## src/rtl/serial_frame_tx_if.sv

```systemverilog
// Request bundle for the serial frame transmitter.
// The requester holds len/data stable until the block accepts.
interface serial_frame_tx_if #(
  parameter int PAY_W = 16,
  parameter int HDR_W = 5
) ();
  logic             in_valid;
  logic             in_ready;
  logic [HDR_W-1:0] in_len;
  logic [PAY_W-1:0] in_data;

  modport master (
    output in_valid,
    output in_len,
    output in_data,
    input  in_ready
  );

  modport slave (
    input  in_valid,
    input  in_len,
    input  in_data,
    output in_ready
  );
endinterface

```

## src/rtl/serial_frame_tx.sv

```systemverilog
// Serialises one payload word per handshake as flag, length header,
// LSB-first payload and an idle-high gap for the sequence detector.
module serial_frame_tx #(
  parameter int PAY_W    = 16,
  parameter int HDR_W    = 5,
  parameter int IDLE_GAP = 2
) (
  input  logic               clk,
  input  logic               rst_n,
  serial_frame_tx_if.slave   in_if,
  output logic               ser_out_o,
  output logic               busy_o,
  output logic               frame_done_o,
  output logic               len_err_o
);

  typedef enum logic [2:0] {
    S_IDLE,
    S_FLAG,
    S_HDR,
    S_PAY,
    S_GAP
  } state_e;

  localparam int M1    = (PAY_W > 7) ? PAY_W : 7;
  localparam int M2    = (M1 > HDR_W) ? M1 : HDR_W;
  localparam int MAXC  = (M2 > IDLE_GAP) ? M2 : IDLE_GAP;
  localparam int CNT_W = $clog2(MAXC + 1);

  localparam logic [CNT_W-1:0] FLAG_LAST = CNT_W'(6);
  localparam logic [CNT_W-1:0] HDR_LAST  = CNT_W'(HDR_W - 1);
  localparam logic [CNT_W-1:0] GAP_LAST  = CNT_W'(IDLE_GAP - 1);
  localparam logic [HDR_W-1:0] LEN_MAX   = HDR_W'(PAY_W);

  state_e           state_q, state_d;
  logic [CNT_W-1:0] cnt_q, cnt_d;
  logic [HDR_W-1:0] len_q, len_d;
  logic [HDR_W-1:0] hdr_q, hdr_d;
  logic [PAY_W-1:0] sh_q, sh_d;
  logic             ser_q, ser_d;
  logic             busy_q, busy_d;
  logic             done_q, done_d;
  logic             lerr_q, lerr_d;

  logic             accept;
  logic             clamp;
  logic [HDR_W-1:0] leff;
  logic [CNT_W-1:0] len_c;
  logic [CNT_W-1:0] lend_c;

  assign in_if.in_ready = (state_q == S_IDLE);
  assign accept = in_if.in_valid && (state_q == S_IDLE);
  assign clamp  = in_if.in_len > LEN_MAX;
  assign leff   = clamp ? LEN_MAX : in_if.in_len;
  assign len_c  = CNT_W'(len_q);
  assign lend_c = CNT_W'(len_d);

  always_comb begin
    state_d = state_q;
    cnt_d   = cnt_q + 1'b1;
    len_d   = len_q;
    hdr_d   = hdr_q;
    sh_d    = sh_q;
    lerr_d  = 1'b0;
    unique case (state_q)
      S_IDLE: begin
        cnt_d = '0;
        if (accept) begin
          state_d = S_FLAG;
          len_d   = leff;
          hdr_d   = leff;
          sh_d    = in_if.in_data;
          lerr_d  = clamp;
        end
      end
      S_FLAG: begin
        if (cnt_q == FLAG_LAST) begin
          state_d = S_HDR;
          cnt_d   = '0;
        end
      end
      S_HDR: begin
        if (cnt_q == HDR_LAST) begin
          state_d = (len_q != '0) ? S_PAY : S_GAP;
          cnt_d   = '0;
        end else begin
          hdr_d = hdr_q << 1;
        end
      end
      S_PAY: begin
        sh_d = sh_q >> 1;
        if (cnt_q == len_c - 1'b1) begin
          state_d = S_GAP;
          cnt_d   = '0;
        end
      end
      S_GAP: begin
        if (cnt_q == GAP_LAST) begin
          state_d = S_IDLE;
          cnt_d   = '0;
        end
      end
      default: begin
        state_d = S_IDLE;
        cnt_d   = '0;
      end
    endcase
  end

  // Outputs are registered from next-state values so they line up
  // with the bit the state register will be presenting.
  always_comb begin
    ser_d  = 1'b1;
    done_d = 1'b0;
    busy_d = (state_d != S_IDLE);
    unique case (1'b1)
      (state_d == S_FLAG): begin
        ser_d = !((cnt_d == '0) || (cnt_d == FLAG_LAST));
      end
      (state_d == S_HDR): begin
        ser_d  = hdr_d[HDR_W-1];
        done_d = (cnt_d == HDR_LAST) && (len_d == '0);
      end
      (state_d == S_PAY): begin
        ser_d  = sh_d[0];
        done_d = (cnt_d == lend_c - 1'b1);
      end
      default: begin
        ser_d = 1'b1;
      end
    endcase
  end

  always_ff @(posedge clk) begin
    if (!rst_n) begin
      state_q <= S_IDLE;
      cnt_q   <= '0;
      len_q   <= '0;
      hdr_q   <= '0;
      sh_q    <= '0;
      ser_q   <= 1'b1;
      busy_q  <= 1'b0;
      done_q  <= 1'b0;
      lerr_q  <= 1'b0;
    end else begin
      state_q <= state_d;
      cnt_q   <= cnt_d;
      len_q   <= len_d;
      hdr_q   <= hdr_d;
      sh_q    <= sh_d;
      ser_q   <= ser_d;
      busy_q  <= busy_d;
      done_q  <= done_d;
      lerr_q  <= lerr_d;
    end
  end

  assign ser_out_o    = ser_q;
  assign busy_o       = busy_q;
  assign frame_done_o = done_q;
  assign len_err_o    = lerr_q;

endmodule

```

## src/flat_wrapper.sv

```systemverilog
// flat-port wrapper written by rule: the top's interface ports become plain ports
module serial_frame_tx_flat 
#(
  parameter int PAY_W    = 16,
  parameter int HDR_W    = 5,
  parameter int IDLE_GAP = 2
)
  (clk, rst_n, ser_out_o, busy_o, frame_done_o, len_err_o, in_if_in_valid, in_if_in_len, in_if_in_data, in_if_in_ready);
  serial_frame_tx_if #(.PAY_W(PAY_W), .HDR_W(HDR_W)) in_if_i ();
  input  logic clk;
  input  logic rst_n;
  output logic ser_out_o;
  output logic busy_o;
  output logic frame_done_o;
  output logic len_err_o;
  input wire logic [$bits(in_if_i.in_valid)-1:0] in_if_in_valid;
  input wire logic [$bits(in_if_i.in_len)-1:0] in_if_in_len;
  input wire logic [$bits(in_if_i.in_data)-1:0] in_if_in_data;
  output wire logic [$bits(in_if_i.in_ready)-1:0] in_if_in_ready;
  assign in_if_i.in_valid = in_if_in_valid;
  assign in_if_i.in_len = in_if_in_len;
  assign in_if_i.in_data = in_if_in_data;
  assign in_if_in_ready = in_if_i.in_ready;
  serial_frame_tx #(.PAY_W(PAY_W), .HDR_W(HDR_W), .IDLE_GAP(IDLE_GAP)) u_core (.clk(clk), .rst_n(rst_n), .in_if(in_if_i), .ser_out_o(ser_out_o), .busy_o(busy_o), .frame_done_o(frame_done_o), .len_err_o(len_err_o));
endmodule
```

## config.mk

```make
export PLATFORM = asap7
export DESIGN_NAME = serial_frame_tx_flat
export DESIGN_NICKNAME = d
export VERILOG_FILES = /design/src/rtl/serial_frame_tx_if.sv /design/src/rtl/serial_frame_tx.sv /design/src/flat_wrapper.sv
export SDC_FILE = /design/constraint.sdc
export NUM_CORES = 1
export LEC_CHECK = 0
export ABC_AREA = 0
export BUFFER_PORTS_ARGS = -buffer_cell BUFx2_ASAP7_75t_R
export CORE_MARGIN = 1
export CORE_UTILIZATION = 35
export CORNER = TC
export DETAILED_ROUTE_END_ITERATION = 12
export PLACE_DENSITY_LB_ADDON = 0.12
export SLEW_MARGIN = 5
export SYNTH_ARGS = -nofsm -noshare
export SYNTH_HDL_FRONTEND = slang
export SYNTH_SLANG_ARGS = --single-unit
export TNS_END_PERCENT = 20
```

## constraint.sdc

```tcl
# times in ps, capacitances in fF
create_clock -name clk -period 810 [get_ports clk]
set_input_delay 40.5 -clock clk [delete_from_list [all_inputs] [get_ports clk]]
set_output_delay 40.5 -clock clk [all_outputs]
set_load 2 [all_outputs]
```

Yosys cells after proc, flatten, opt, wreduce, memory -nomap -nowiden
Cells that the tools add are included. Widths: inputs -> output; s select.

Register bits after elaboration: 38. Output and inout port bits: 5.

Add/sub/neg operators: 3. Order comparisons: 1. Eq/ne operators: 16. Multiplexer cells: 22. Reductions and logical operators: 14.

Operators with widths (count): $mux 5 (9); $pmux 16 s2 (1); $eq 5x3->1 const B (4); $pmux 5 s4 (1); $mux 3 (6); $mux 16 (1); $pmux 3 s5 (1); $eq 3x2->1 const B (4); $eq 5x5->1 (2); $logic_not 5->1 (2); $pmux 5 s2 (1); $sub 5x1->5 const B (2); $eq 3x1->1 const B (2); $reduce_and 3->1 (2); $add 5x1->5 const B (1); $eq 5x1->1 const B (1); $gt 5x5->1 const B (1); $reduce_bool 5->1 (1); $reduce_bool 2->1 (2); $eq 3x3->1 const B (1); $logic_not 3->1 (1); $pmux 1 s3 (1); $reduce_bool 3->1 (1); $logic_and 1x1->1 (2); 6 further kinds (6).

Logic depth before layout (Yosys ltp)
Gate-level depths: netlist (run 1).

Word-level depth: 8. Mapped depth: 10. Mapped depth without buffers: 9.

Worst setup path after synthesis (run 1)
Ideal clock, no wire load.

Kind: reg-to-reg. Start: reg u_core.cnt_q[3]. End: reg u_core.done_q, in the netlist u_core.frame_done_o. Setup time: 17.4 ps. Data arrival time: 346.9 ps. Path slack: 445.7 ps. Stages on the path, launching flop included: 10. Buffers on the path: 0. Period minus slack after synthesis: 364.3 ps. Cells stage by stage: DFFHQNx1 > XNOR2x1 > OR5x1 > OA211x2 > OA21x2 > OA21x2 > XOR2x2 > AND3x1 > OA211x2 > OA21x2.

Cells in the longest elaborated chain, start to end: 6.

Ends and longest elaborated chain: start: declaration (line serial_frame_tx.sv:36) `logic [CNT_W-1:0] cnt_q, cnt_d;`; start signal: assignment (line serial_frame_tx.sv:147) `cnt_q <= cnt_d;`; $add 5x1->5, or another cell as far along (line serial_frame_tx.sv:60) `cnt_d = cnt_q + 1'b1;`; $mux 5, on equally long branches; $pmux 5 s4 (line serial_frame_tx.sv:65) `unique case (state_q)`; $eq 5x3->1 (line serial_frame_tx.sv:122) `done_d = (cnt_d == HDR_LAST) && (len_d == '0);`; $logic_and 1x1->1 (line serial_frame_tx.sv:122); $pmux 1 s2 (*) (line serial_frame_tx.sv:116) `unique case (1'b1)`; end signal: assignment (line serial_frame_tx.sv:153) `done_q <= done_d;`; end: declaration (line serial_frame_tx.sv:42) `logic done_q, done_d;`.

Mark *: on every way between the ends. The rest lies on a longest branch, timed or not. A chain may end at the register's enable or synchronous reset.

Worst setup path after layout (run 1)
Start: reg u_core.state_q[2]. End: reg u_core.done_q, in the netlist u_core.frame_done_o.

Cells in the longest elaborated chain, start to end: 7.

Ends and longest elaborated chain: start: declaration (line serial_frame_tx.sv:35) `state_e state_q, state_d;`; start signal: assignment (line serial_frame_tx.sv:146) `state_q <= state_d;`; $logic_not 3->1 (line serial_frame_tx.sv:52, serial_frame_tx.sv:65); $logic_and 1x1->1 (line serial_frame_tx.sv:52) `assign accept = in_if.in_valid && (state_q == S_IDLE);`; $mux 5 (line serial_frame_tx.sv:68) `if (accept) begin`; $mux 5 (line serial_frame_tx.sv:65); $sub 5x1->5 / $logic_not 5->1 (equally long branches) (line serial_frame_tx.sv:126, serial_frame_tx.sv:122); $eq 5x5->1 / $logic_and 1x1->1 (equally long branches) (line serial_frame_tx.sv:126, serial_frame_tx.sv:122); $pmux 1 s2 (*) (line serial_frame_tx.sv:116).

Marks and branches as above.

==> results of run 1 <==
[final cells by class]
class                      instances  share of cell area, %
tap                               70                   5.54
inverter                          43                   5.10
clock buffer                       8                   3.05
multi-input combinational        179                   50.7
timing repair buffer              28                   5.54
sequential                        38                   30.1
[critical path, delay by kind of cell (launching register included)]
family           cells  cell delay (ps)
XOR/XNOR             2               54
AND/OR/NAND/NOR      4              186
AO/OA/AOI/OAI        3               84
flip-flops           1               80
[sequential cells by signal (all words and copies together) (netlist names)]
signal and flops:
u_core.len_err_o 1, u_core.state_q 3, u_core.sh_q 16, u_core.cnt_q 5, u_core.ser_out_o 1, u_core.hdr_q 5, u_core.busy_o 1, u_core.len_c 5
u_core.frame_done_o 1
[cells by family (layout without fill, tap and decap cells)]
kind of cell | count (synthesis) | after routing | synth area share, %
simple gates | 96 | 96 | 26.9
compound gates | 69 | 69 | 23.0
buf+inv | 58 | 79 | 9.53
flops | 38 | 38 | 33.7
xor+xnor | 14 | 14 | 6.96
[report_power, final]
part | switching (W) | internal, W | total (W)
logic | 0.0000112 | 0.0000123 | 0.0000235
clock network | 0.0000198 | 0.0000259 | 0.0000457
registers | 0.00000207 | 0.0000583 | 0.0000604
[path summary, 6_finish.rpt]
| check | startpoint | endpoint | slack, ps | cells past startpoint |
|---|---|---|---|---|
| worst max-delay path | u_core.state_q[2] | u_core.frame_done_o | 389 | 9 |
| worst min-delay path | in_if_in_len[4] | u_core.len_err_o | 4 | 2 |
| worst max register to register | u_core.state_q[2] | u_core.frame_done_o | 389 | 9 |
| worst min register to register | u_core.sh_q[15] | u_core.sh_q[15] | 64 | 2 |
[routing by layer]
layer,vias up,GRT usage (%),routed length [µm]
M1,964,-,-
M2,1200,13.6,282
M3,66,11.6,300
M4,16,1.76,38
M5,0,1.25,13
M6,0,0,0
M7,-,0,0
[Yosys cell counts (5+ instances only)]
library cell           n
OR4x1_ASAP7_75t_R      8
AO32x1_ASAP7_75t_R    17
XNOR2x2_ASAP7_75t_R    9
OA21x2_ASAP7_75t_R    24
INVx1_ASAP7_75t_R     43
AO21x1_ASAP7_75t_R    12
NOR2x1_ASAP7_75t_R    30
BUFx2_ASAP7_75t_R     12
OR2x2_ASAP7_75t_R      5
OR3x1_ASAP7_75t_R      9
AND3x1_ASAP7_75t_R     7
AND2x2_ASAP7_75t_R    22
DFFHQNx1_ASAP7_75t_R  38
[per-stage QoR]
stage | total power (W) | area (µm²) | hold WS, ps | utilization [%]
4_1_cts | 0.000131 | 36.8 | 1.90 | 40.3
3_5_place_dp | 0.0000864 | 35.7 | 64.9 | 39.1
2_1_floorplan | 0.0000832 | 32.9 | 43.3 | -
5_1_grt | 0.000134 | 36.8 | 0.251 | 40.3
6_report | 0.000130 | 36.8 | 3.83 | 40.3
3_3_place_gp | 0.0000865 | 35.7 | 65.7 | 39.1
==> impl_metrics.ini, run 1 <==
[status]
outcome = finished, final reports clean

[global_route]
grt-ovfl-total = 0
via_count_of_the_first_global_routing_pass = 2162
grt_max_degree = 37
grt_util_all_layers_pct = 5.79
global_route_wire_length_before_repair_um = 1020

[sta]
layout_worst_path_cycle_share_pct = 52.0
setup-violations-final = 0
rsz0062_at_grt = no
min_period_ps = 421
final_critical_path_setup_slack_ps = 389
slew-limit-headroom_pct = 58.4
finClkSkew_ps = 5.19
worst-slew-pin-transition_ps = 133
timing.setup.tns_ps = 0
slew_viol_final = 0
max_freq_ghz = 2.37
hold_violations = 0

[floorplan]
num_io_pins = 29
floorplan.die.height_um = 11.7
fp.coreArea_um2 = 91.3
chipWidth_um = 11.7
std_cell_rows = 35
initial_utilization_pct = 36.0
die_area_um2 = 137

[detailed_routing]
num_vias = 2246
wl_um = 635
vias_per_cell = 6.14
drt_pre_antenna_iters = 2
detail_route.wl_per_cell_um = 1.73
drt_iter0_markers = 56
drtAntennaViolNets = 0
drt_drc_violations_left = 0

[min_path]
hold_path_class = in2reg

[power_and_ir_drop]
power_density_nw_per_um2 = 3520
ir_worst_vdd_mv = 1.39
static-leakage-power_nw = 32.9

[clock_tree]
h_tree_depth_reported_by_cts = 2
cts.clk_slew.worst_paths_ps = 39
postCtsSetupBuffers = 0
ctsRootBufferMaster = BUFx2_ASAP7_75t_R
cts_num_sinks = 38
cts_repair_resize_count = 0
postCtsHoldBufs = 0
cts.path.max_buffers = 2
clock_latency_on_the_worst_skew_pair_ps = 55
tritoncts = done
cts-buffers-inserted = 5

[place]
dp_hpwl_um = 452
place.port_buffers = 28
placement.setup.worst_slack_ps = 392
globalplace.congestion = 0.517
placed_cells_incl_taps = 358

[final_layout]
fillCellCount = 458
final-instance-count-excl-fill = 366
most-common-layout-cells = INVx1_ASAP7_75t_R, DFFHQNx1_ASAP7_75t_R, BUFx2_ASAP7_75t_R
sequential_cell_area_um2 = 11.1
area_growth_pct = 12.0
multi_input_area_um2 = 18.7
layout_commonest_cell = INVx1_ASAP7_75t_R
final_net_count = 319
antenna_diode_instance_count = 0
layout-drive-gt1-share_pct = 36.5

[critical_path]
setup.worst_path.class = reg2reg
setup.worst_path.end_class = flop
max_stage_delay_ps = 92
critical_path.max_fanout = 15
required_ps = 853
worst_ep_arrival_time_ps = 465
cell_at_the_slowest_stage_of_the_critical_path = AND4x1_ASAP7_75t_R
path_cells = AND4x1, NOR2x1, AO21x1, OR4x1, XNOR2x2, XNOR2x1, AND3x1, OA211x2, OA21x2
worstSetupStartpointType = flop

[yosys]
synth.cell_area_um2 = 32.9
syn_nets = 299
synth.distinct_cells = 32
synth_top_cell_area_share_pct = 33.7
synth_seq_area_share_pct = 33.7
synth.avg_cell_area_um2 = 0.120
postSynthCellCount = 275
ys_top_cells_by_area = DFFHQNx1_ASAP7_75t_R, NOR2x1_ASAP7_75t_R, OA21x2_ASAP7_75t_R
synth_largest_area_cell = DFFHQNx1_ASAP7_75t_R
yosys_most_used_dff = DFFHQNx1_ASAP7_75t_R
synth-async-reset-ratio_pct = 0
synth_warnings = 1
ys_ff_latch = 38

[run]
drv.max_cap_violation_count = 0
No activity file was read; power rests on OpenSTA's default activity.
==> inputs of run 2 (changes only) <==
==> constraint.sdc (replaced) <==
# times in ps, capacitances in fF
create_clock -name clk -period 430 [get_ports clk]
set_input_delay 21.5 -clock clk [delete_from_list [all_inputs] [get_ports clk]]
set_output_delay 21.5 -clock clk [all_outputs]
set_load 2 [all_outputs]
==> impl_metrics.ini, run 2 (synthesis results as in run 1) <==
[final_layout]
area_growth_pct = 12.4
layout_commonest_cell = INVx1_ASAP7_75t_R
final_net_count = 327
largest_register_ffs = 16
layout-drive-gt1-share_pct = 38.2
post-route-util_pct = 40.5
most-common-layout-cells = INVx1_ASAP7_75t_R, BUFx2_ASAP7_75t_R, DFFHQNx1_ASAP7_75t_R
final-instance-count-excl-fill = 374
largest-register = u_core.sh_q
antenna_diode_instance_count = 0

[global_route]
global_route_wire_length_before_repair_um = 1040
via_count_of_the_first_global_routing_pass = 2206
grt_max_degree = 37
grt-ovfl-total = 0
grt_util_all_layers_pct = 5.95

[clock_tree]
cts.clk_slew.worst_paths_ps = 37
cts_repair_resize_count = 0
cts.path.max_buffers = 2
tritoncts = done
h_tree_depth_reported_by_cts = 2
cts_num_sinks = 38
postCtsSetupBuffers = 0
cts-buffers-inserted = 5
ctsRootBufferMaster = BUFx2_ASAP7_75t_R
clock_latency_on_the_worst_skew_pair_ps = 54

[sta]
layout_worst_path_cycle_share_pct = 90.0
setup-violations-final = 0
final_critical_path_setup_slack_ps = 43.2
timing.setup.tns_ps = 0
min_period_ps = 387
finClkSkew_ps = 5.06
hold_violations = 0
slew-limit-headroom_pct = 59.4
slew_viol_final = 0
worst-slew-pin-transition_ps = 130
max_freq_ghz = 2.59
rsz0062_at_grt = no

[critical_path]
critical_path.max_fanout = 7
worstSetupStartpointType = flop
max_stage_delay_ps = 79
endpoint_of_the_most_critical_register_to_register_path = u_core.frame_done_o
critical_path.n_buffers_inverters = 0
worst_flop_to_flop_path_startpoint = u_core.state_q[2]
setup.worst_path.class = reg2reg
cpLargestDelayFamily = simple AND/OR/NAND/NOR gates
setup.worst_path.end_class = flop
r2r.worst_path.cells = 9
cell_at_the_slowest_stage_of_the_critical_path = DFFHQNx1_ASAP7_75t_R
path_cells = AND4x1, NOR2x1, AO21x1, OR4x1, XNOR2x2, XNOR2x1, AND3x1, OA211x2, OA21x2
regToRegSetupSlack_ps = 43
worst_ep_arrival_time_ps = 429
required_ps = 472
timing.critical_path.depth = 9

[detailed_routing]
wl_um = 651
route.m4.wl_um = 47
num_vias = 2371
drtAntennaViolNets = 0
drt_iter0_markers = 45
drt_pre_antenna_iters = 3
detail_route.wl_per_cell_um = 1.74
vias_per_cell = 6.34
m2Wirelength_um = 270
drt_drc_violations_left = 0
routed-wl-m3_um = 321

[run]
drv.max_cap_violation_count = 0

[place]
placed_cells_incl_taps = 363
placement.setup.worst_slack_ps = 50.6
globalplace.congestion = 0.550
dp_hpwl_um = 481
place.port_buffers = 28

[floorplan]
floorplan.die.height_um = 11.7
std_cell_rows = 35
chipWidth_um = 11.7
initial_utilization_pct = 36.0
fp.coreArea_um2 = 91.3
num_io_pins = 29
die_area_um2 = 137

[min_path]
hold_path_class = in2reg
min_from = in_if_in_len[4]
min_path_cells = 3
holdPathEnd = u_core.len_err_o

[power_and_ir_drop]
totalPowerFinal_w = 0.000212
static-leakage-power_nw = 32.9
power_density_nw_per_um2 = 5730
ir_worst_vdd_mv = 1.27

[status]
outcome = finished, final reports clean
## run 2: cell count changes in the layout (fill, tap and decap cells not counted), sizes merged
cell  delta
BUF      +7
INV      +1
## run 2: worst reg2reg max path, delay by kind of cell (launching register included)
family	cells	stage delay, ps
DFF	1	79
and+or+nand+nor	4	158
xor gates and xnor gates	2	55
AOI/OAI and AO/OA	3	83
## run 2: repair_timing
action | in CTS | in global routing
hold buffers | 2 | 1
endpoints found under the hold margin | 2 | 1
setup endpoints to repair | 0 | 0
## run 2: worst max path at each step
| stage | startpoint | to | slack [ps] |
|---|---|---|---|
| final | u_core.state_q[2] | u_core.frame_done_o | 43 |
| after global routing | u_core.state_q[2] | u_core.frame_done_o | 32 |
| after detailed placement | u_core.state_q[2] | u_core.frame_done_o | 51 |
| after global placement | u_core.state_q[2] | u_core.frame_done_o | 56 |
| after CTS | u_core.state_q[2] | u_core.frame_done_o | 45 |
| after floorplan | u_core.cnt_q[3] | u_core.frame_done_o | 66 |
## run 2: layout make-up
cell class / instances / area [µm²]
clock buffers: 7 / 0.510
flip-flops and latches: 38 / 11.1
multi-input cells: 179 / 18.7
well taps: 70 / 2.04
inverters: 43 / 1.88
fillers: 490 / 54.4
repair buffers: 36 / 2.70
clock inverters: 1 / 0.0729
## run 2: layer usage
metal / part of all wire [%] / up-vias / GRT usage [%]
M1: - / 981 / -
M2: 41 / 1284 / 13.9
M3: 49 / 92 / 11.9
M4: 7.2 / 14 / 1.88
M5: 1.8 / 0 / 1.22
M6: 0 / 0 / 0
M7: 0 / - / 0
## run 2: metrics by stage
step | hold WS, ps | instance area [µm²]
2_1_floorplan | 24.3 | 32.9
5_1_grt | 0.0183 | 37.0
3_3_place_gp | 48.9 | 36.2
6_report | 1.39 | 37.0
4_1_cts | 0.332 | 36.9
3_5_place_dp | 48.6 | 36.2
## run 2: power by group
part	internal [W]	total (W)	switching (W)
sequential	0.000110	0.000114	0.00000364
combinational	0.0000243	0.0000462	0.0000219
clock	0.0000173	0.0000521	0.0000348
